--- config.mk ---
export PLATFORM = ihp-sg13g2
export DESIGN_NAME = recip_unit
export DESIGN_NICKNAME = d
export VERILOG_FILES = /design/src/rtl/recip_unit.sv
export SDC_FILE = /design/constraint.sdc
export NUM_CORES = 1
export LEC_CHECK = 0
export BUFFER_PORTS_ARGS = -buffer_cell sg13g2_buf_2
export CORE_MARGIN = 22
export CORE_UTILIZATION = 55
export CTS_BUF_LIST = sg13g2_buf_8 sg13g2_buf_16
export DETAILED_ROUTE_END_ITERATION = 10
export HOLD_SLACK_MARGIN = 0.12
export PLACE_DENSITY = 0.74
export RECOVER_POWER = 100
export SYNTH_ARGS = -nofsm -noshare
export SYNTH_HDL_FRONTEND = slang
export SYNTH_SLANG_ARGS = --single-unit
--- constraint.sdc ---
create_clock -name Clk -period 2.2 [get_ports Clk]
set_input_delay 0.33 -clock Clk [delete_from_list [all_inputs] [get_ports Clk]]
set_output_delay 0.33 -clock Clk [all_outputs]
set_load 0.01 [all_outputs]
--- src/rtl/recip_unit.sv ---
// Memory-mapped reciprocal engine: reads a 16-bit divisor, writes floor(2^15/d) back, raises Ack.
// Optional build macro RECIP_ROUND_EN selects half-LSB upward rounding instead of truncation.
module recip_unit #(
  parameter int ADDR_W    = 8,
  parameter int OPND_ADDR = 8,
  parameter int RSLT_ADDR = 10
) (
  input  logic              Clk,
  input  logic              Reset,
  input  logic              Start,
  output logic              Ack,
  output logic [ADDR_W-1:0] mem_addr,
  input  logic [7:0]        mem_rd_data,
  output logic              mem_wr_en,
  output logic [7:0]        mem_wr_data
);

  typedef enum logic [2:0] {
    IDLE, ARMED, RD_HI, RD_LO, DIV, WR_HI, WR_LO, DONE
  } state_t;

  localparam logic [ADDR_W-1:0] OPND_HI = ADDR_W'(OPND_ADDR);
  localparam logic [ADDR_W-1:0] OPND_LO = ADDR_W'(OPND_ADDR + 1);
  localparam logic [ADDR_W-1:0] RSLT_HI = ADDR_W'(RSLT_ADDR);
  localparam logic [ADDR_W-1:0] RSLT_LO = ADDR_W'(RSLT_ADDR + 1);

  state_t            state_q;
  logic [15:0]       divisor_q;
  logic [16:0]       quot_q;
  logic [16:0]       rem_q;
  logic [4:0]        count_q;
  logic              ack_q;
  logic              wr_en_q;
  logic [ADDR_W-1:0] addr_q;
  logic [7:0]        wr_data_q;

  logic [16:0] rem_shift;
  logic [16:0] rem_sub;
  logic        q_bit;
  logic [16:0] quot_d;
  logic [16:0] quot_src;
  logic [15:0] result;

  // Dividend is 2^16: only its MSB (consumed on the first DIV cycle) is set.
  always_comb begin
    rem_shift = (rem_q << 1) | 17'(count_q == 5'd0);
    rem_sub   = rem_shift - {1'b0, divisor_q};
    q_bit     = (rem_shift >= {1'b0, divisor_q});
    quot_d    = {quot_q[15:0], q_bit};
    quot_src  = (state_q == DIV) ? quot_d : quot_q;
    if (divisor_q == 16'd0) begin
      result = 16'hFFFF;
    end else begin
`ifdef RECIP_ROUND_EN
      result = 16'((quot_src >> 1) + {16'd0, quot_src[0]});
`else
      result = 16'(quot_src >> 1);
`endif
    end
  end

  always_ff @(posedge Clk) begin
    if (Reset) begin
      state_q   <= IDLE;
      divisor_q <= '0;
      quot_q    <= '0;
      rem_q     <= '0;
      count_q   <= '0;
      ack_q     <= 1'b0;
      wr_en_q   <= 1'b0;
      addr_q    <= '0;
      wr_data_q <= '0;
    end else begin
      case (state_q)
        IDLE: begin
          if (Start) state_q <= ARMED;
        end
        ARMED: begin
          if (!Start) begin
            state_q <= RD_HI;
            addr_q  <= OPND_HI;
          end
        end
        RD_HI: begin
          divisor_q[15:8] <= mem_rd_data;
          addr_q          <= OPND_LO;
          state_q         <= RD_LO;
        end
        RD_LO: begin
          divisor_q[7:0] <= mem_rd_data;
          rem_q          <= '0;
          quot_q         <= '0;
          count_q        <= '0;
          state_q        <= DIV;
        end
        DIV: begin
          rem_q   <= q_bit ? rem_sub : rem_shift;
          quot_q  <= quot_d;
          count_q <= count_q + 5'd1;
          // The last quotient bit is folded into the high result byte on this same edge.
          if (count_q == 5'd16) begin
            state_q   <= WR_HI;
            addr_q    <= RSLT_HI;
            wr_data_q <= result[15:8];
            wr_en_q   <= 1'b1;
          end
        end
        WR_HI: begin
          addr_q    <= RSLT_LO;
          wr_data_q <= result[7:0];
          state_q   <= WR_LO;
        end
        WR_LO: begin
          wr_en_q <= 1'b0;
          ack_q   <= 1'b1;
          state_q <= DONE;
        end
        DONE: begin
          if (Start) begin
            ack_q   <= 1'b0;
            state_q <= ARMED;
          end
        end
        default: state_q <= IDLE;
      endcase
    end
  end

  assign Ack         = ack_q;
  assign mem_addr    = addr_q;
  assign mem_wr_en   = wr_en_q;
  assign mem_wr_data = wr_data_q;

endmodule

==> Yosys cells after proc, flatten, opt, wreduce, memory -nomap -nowiden <==
Index checks and enable logic that the tools add are counted.
{ "op_classes": {"n_eq_ne": 12, "n_lt_le_gt_ge": 1, "bitwise": 1, "mux": 19, "n_addsub": 2, "reduce_logical": 14} }
{ "op_table": {"columns": ["op", "n"], "rows": [
  ["$pmux W17 S2", 1],
  ["$mux W16", 2],
  ["$pmux W16 S2", 1],
  ["$pmux W8 S4", 1],
  ["$mux W8", 3],
  ["$pmux W3 S7", 1],
  ["$ge A17 B16 Y1", 1],
  ["$mux W17", 1],
  ["$or A17 B1 Y17", 1],
  ["$logic_not A16 Y1", 1],
  ["$pmux W8 S2", 1],
  ["$sub A16 B16 Y16", 1],
  ["$eq A3 B3 Y1 const B", 4],
  ["$pmux W5 S2", 1],
  ["$mux W3", 3],
  ["$reduce_bool A2 Y1", 4],
  ["$eq A3 B2 Y1 const B", 2],
  ["$reduce_and A2 Y1", 3],
  ["$reduce_and A3 Y1", 2],
  ["$add A5 B1 Y5 const B", 1],
  ["$eq A5 B5 Y1 const B", 1],
  ["$logic_not A5 Y1", 1],
  ["$ne A2 B1 Y1 const B", 2],
  ["$ne A2 B2 Y1 const B", 2],
  ["6 further kinds", 8]
]} }
{ "word_totals": {"output_inout_bits": 18, "reg_bits": 75, "in_bits": 11} }

==> Longest topological paths before layout <==
{ "depth": {"word_depth": 7, "depth_mapped": 14, "ltp_nobuf": 10} }

==> Worst setup path after synthesis <==
Ideal clock, no wire load.
{ "synth_path": {"path_kind": "register -> register", "from": "reg count_q[0]", "to": "reg rem_q[1]", "required_time_ps": 2070, "setup_time_ps": 130, "period_less_slack_ps": 1921, "path_stages_with_launch": 15, "arrival_time_ps": 1791, "setup_slack_ps": 279, "cell_sequence": "dfrbpq_1 buf_16 or4_1 o21ai_1 a221oi_1 buf_4 or4_1 and3_1 a22oi_1 or4_1 buf_8 buf_16 nand3_1 xor2_1 o21ai_1"} }
{ "synth_between": {"elab_chain_cells": 5, "word_cells_on_any_way": 6, "cone_classes": "add/sub (1); order compare (1); mux (2); bitwise (1); reduce/logical (1)"} }
{ "synth_lines": {"columns": ["item", "line", "source"], "rows": [
  ["start: declaration", "31", "logic [4:0] count_q;"],
  ["start signal: assignment", "99", "count_q <= count_q + 5'd1;"],
  ["$logic_not A5 Y1 *", "46", "rem_shift = (rem_q << 1) | 17'(count_q == 5'd0);"],
  ["$or A17 B1 Y17 *", "46", null],
  ["$sub A16 B16 Y16 or $ge A17 B16 Y1 (tied branches)", "47, 48", null],
  ["$mux W16 *", "97", "rem_q <= q_bit ? rem_sub : rem_shift;"],
  ["$pmux W16 S2 *", "74", "case (state_q)"],
  ["end signal: assignment", "97", null],
  ["end: declaration", "30", "logic [16:0] rem_q;"]
]} }
Every way passes the cells marked *; elsewhere a longest branch is shown, timed or not.
A chain may end at the register's enable or synchronous reset.

==> Worst setup path in the final report <==
{ "layout_path": {"from": "reg count_q[0]", "to": "reg rem_q[8]"} }
The elaborated chain is that of the path after synthesis.

==> flow_metrics.py <==
metrics = {
    "timing": {
        "drv_slew": 0,
        "fin_crit_sh": 0.915,
        "rsz0062_at_grt": "false",
        "drv_fanout": 1,
        "fmax_mhz": 497,
        "holdWs_ns": 0.215,
        "clock_skew_ns": 0.00506,
        "tightest_slew_ns": 0.430,
        "min_period_ns": 2.01,
        "relSlewSlack": 0.828,
        "tns_ns": 0,
        "timing.final.ws_setup_ns": 0.186,
        "setup_viol": 0,
        "final-hold-violation-count": 0,
    },
    "routing": {
        "vias_per_cell": 5.98,
        "ant_nets": 0,
        "drc_errors": 0,
        "vias": 3792,
        "drtIter0Drc": 253,
        "wl_um": 14000,
        "routedWlPerCell_um": 22.0,
        "first_pass_iters": 4,
    },
    "global_route": {
        "grt_pass1_wl_um": 23000,
        "grt_max_degree": 17,
        "globalRouteTotalUtil": 0.0754,
        "grt_pass1_vias": 3763,
        "antenna_found_initial": 0,
        "grt_overflow": 0,
    },
    "clocking": {
        "h-tree-depth": 4,
        "cts_tree": "built",
        "cts_root_buffer": "buf_8",
        "holdBufCountCts": 0,
        "path_clk_slew_ns": 0.03,
        "cts_buffer_depth": 2,
        "cts_sinks": 69,
        "clk_latency_ns": 0.29,
        "cts_buffers": 17,
    },
    "power": {
        "leakagePower_nw": 352,
        "p_sw_mw": 0.641,
        "peakVddDrop_mv": 16.3,
        "swShare": 0.180,
        "combinationalPowerShare": 0.073,
        "intPower_mw": 2.92,
        "p_clk_frac": 0.439,
        "power_density_mw_per_mm2": 396,
        "seqPwrFrac": 0.489,
        "power_mw": 3.57,
    },
    "placement": {
        "gp_congestion": 0.495,
        "preCtsSetupSlack_ns": 0.144,
        "place_hpwl_um": 10700,
        "port_buffers": 23,
    },
    "setup_path": {
        "slowest_stage": "or4_1",
        "rrSetupSlack_ns": 0.19,
        "worstSetupPathType": "register to register",
        "start_kind": "register",
        "cp.arrival_ns": 2.18,
        "slowest_delay_ns": 0.24,
        "crit_chain": "or4_1 -> o21ai_1 -> a221oi_1 -> buf_1 -> nor2_1 -> a22oi_1 -> a22oi_1 -> or4_1 -> buf_2 -> nand3_1 -> xnor2_1 -> o21ai_1",
        "crit_required_ns": 2.36,
        "crit_buf_inv": 2,
        "worst_setup_path_end_kind": "register",
        "crit_family": "simple AND/OR/NAND/NOR gates",
        "cp_max_fo": 8,
    },
    "logic_synthesis": {
        "yosysUniqueCellTypes": 37,
        "ys_warn_count": 1,
        "syn_inst": 523,
        "synthFlopType": "dfrbpq_1",
        "synth_seq_cells": 69,
        "netlist_area_mm2": 0.00786,
        "synth_area_per_cell_um2": 15.0,
        "seq_area_frac_synth": 0.430,
    },
    "floorplanning": {
        "tapCellCount": 0,
        "die_w_um": 164,
        "rows": 31,
        "dieArea_mm2": 0.0268,
        "core_area_mm2": 0.0139,
        "die_y_um": 164,
        "io_pins": 29,
        "initial_utilization": 0.564,
    },
    "finish": {
        "regArea_mm2": 0.00338,
        "layout-drive-gt1-share": 0.0521,
        "nNetsFinal": 636,
        "final_cell_mix": "nand2_1, dfrbpq_1, tiehi",
        "antenna_cells": 0,
        "syn_to_final_growth_pct": 14.5,
        "multi_input_area_mm2": 0.00373,
        "layout_commonest_cell": "nand2_1",
        "fillCellCount": 734,
    },
    "worst_hold_path": {
        "hp-class": "input pin to register",
    },
    "run_status": {
        "status": "complete, but fails checks",
        "violations": "fanout limit",
    },
    "flow_run": {
        "cap_viol_max_count": 0,
    },
}
==> power by group through the flow <==
stage                     Clock, mW  Sequential, mW  Combinational (mW)
after floorplan                   0            1.75               0.240
after global placement            0            1.76               0.251
after detailed placement          0            1.76               0.255
after CTS                      1.58            1.74               0.256
after global routing           1.64            1.74               0.288
final                          1.56            1.74               0.259
==> synth_stat cells (8+ instances only) <==
cell type | number | share of area
nand3_1 | 25 | 0.029
nor2b_1 | 11 | 0.013
dfrbpq_1 | 69 | 0.43
inv_1 | 22 | 0.015
a22oi_1 | 15 | 0.021
nand2b_1 | 23 | 0.027
a221oi_1 | 8 | 0.015
a21oi_1 | 53 | 0.061
nand2_1 | 79 | 0.073
buf_1 | 31 | 0.029
xnor2_1 | 19 | 0.035
nor2_1 | 30 | 0.028
o21ai_1 | 44 | 0.051
nor3_1 | 10 | 0.012
mux2_1 | 9 | 0.021
xor2_1 | 9 | 0.017
==> timing repair <==
action | CTS | global route
hold endpoints to repair | 0 | 0
setup endpoints to repair | 0 | 7
setup buffers | 0 | 0
resized for setup | 0 | 1
==> area by class of cell <==
class	count	area share
Clock buffer	17	0.0832
Tie cell	74	0.0596
Sequential cell	69	0.375
Clock inverter	11	0.00665
Multi-Input combinational cell	385	0.414
Inverter	22	0.0133
Timing Repair Buffer	56	0.0474
==> logic make-up after synthesis <==
| family | after synthesis | share of synthesized area |
|---|---|---|
| and+or+nand+nor | 226 | 0.252 |
| AOI/OAI and AO/OA | 122 | 0.151 |
| DFF | 69 | 0.430 |
| buffers and inverters | 67 | 0.0930 |
| xor gates and xnor gates | 28 | 0.0517 |
| muxes | 9 | 0.0208 |
| other | 2 | 0.00185 |
==> worst reg2reg max path, stage delays in order (launching register included) <==
cell,delay [ns]
dfrbpq_1,0.23
or4_1,0.24
o21ai_1,0.14
a221oi_1,0.13
buf_1,0.13
nor2_1,0.08
a22oi_1,0.09
a22oi_1,0.13
or4_1,0.20
buf_2,0.17
nand3_1,0.13
xnor2_1,0.12
o21ai_1,0.09
==> registers in the layout (all words and copies together) (netlist names) <==
register,cells
divisor_q,16
quot_q,16
rem_q,16
mem_wr_data,8
count_q,5
mem_addr,3
state_q,3
Ack,1
mem_wr_en,1
==> metrics by stage <==
stage                      util  cell area (um^2)  cells
after floorplan               -              8380    595
after global placement    0.589              8220    606
after detailed placement  0.589              8220    606
after CTS                 0.647              9030    634
after global routing      0.646              9000    634
final                     0.646              9000    634
==> layer usage <==
layer   wire length [um]  global-route usage  vias to the layer above  part of all wire
Metal4               462                   0                        0             0.033
Metal3              5790               0.108                       97              0.41
Metal1                 -                   -                     1977                 -
Metal5                 0                   0                        -                 0
Metal2              7710               0.206                     1718              0.55
==> path summary, 6_finish.rpt <==
| path | endpoint | depth (start not counted) | startpoint |
|---|---|---|---|
| setup reg to reg | rem_q[8] | 12 | count_q[0] |
| hold reg to reg | mem_addr[3] | 2 | mem_addr[3] |
| hold / removal | divisor_q[0] | 3 | mem_rd_data[0] |
| setup / recovery | rem_q[8] | 12 | count_q[0] |
No activity file was read; power rests on OpenSTA's default activity.
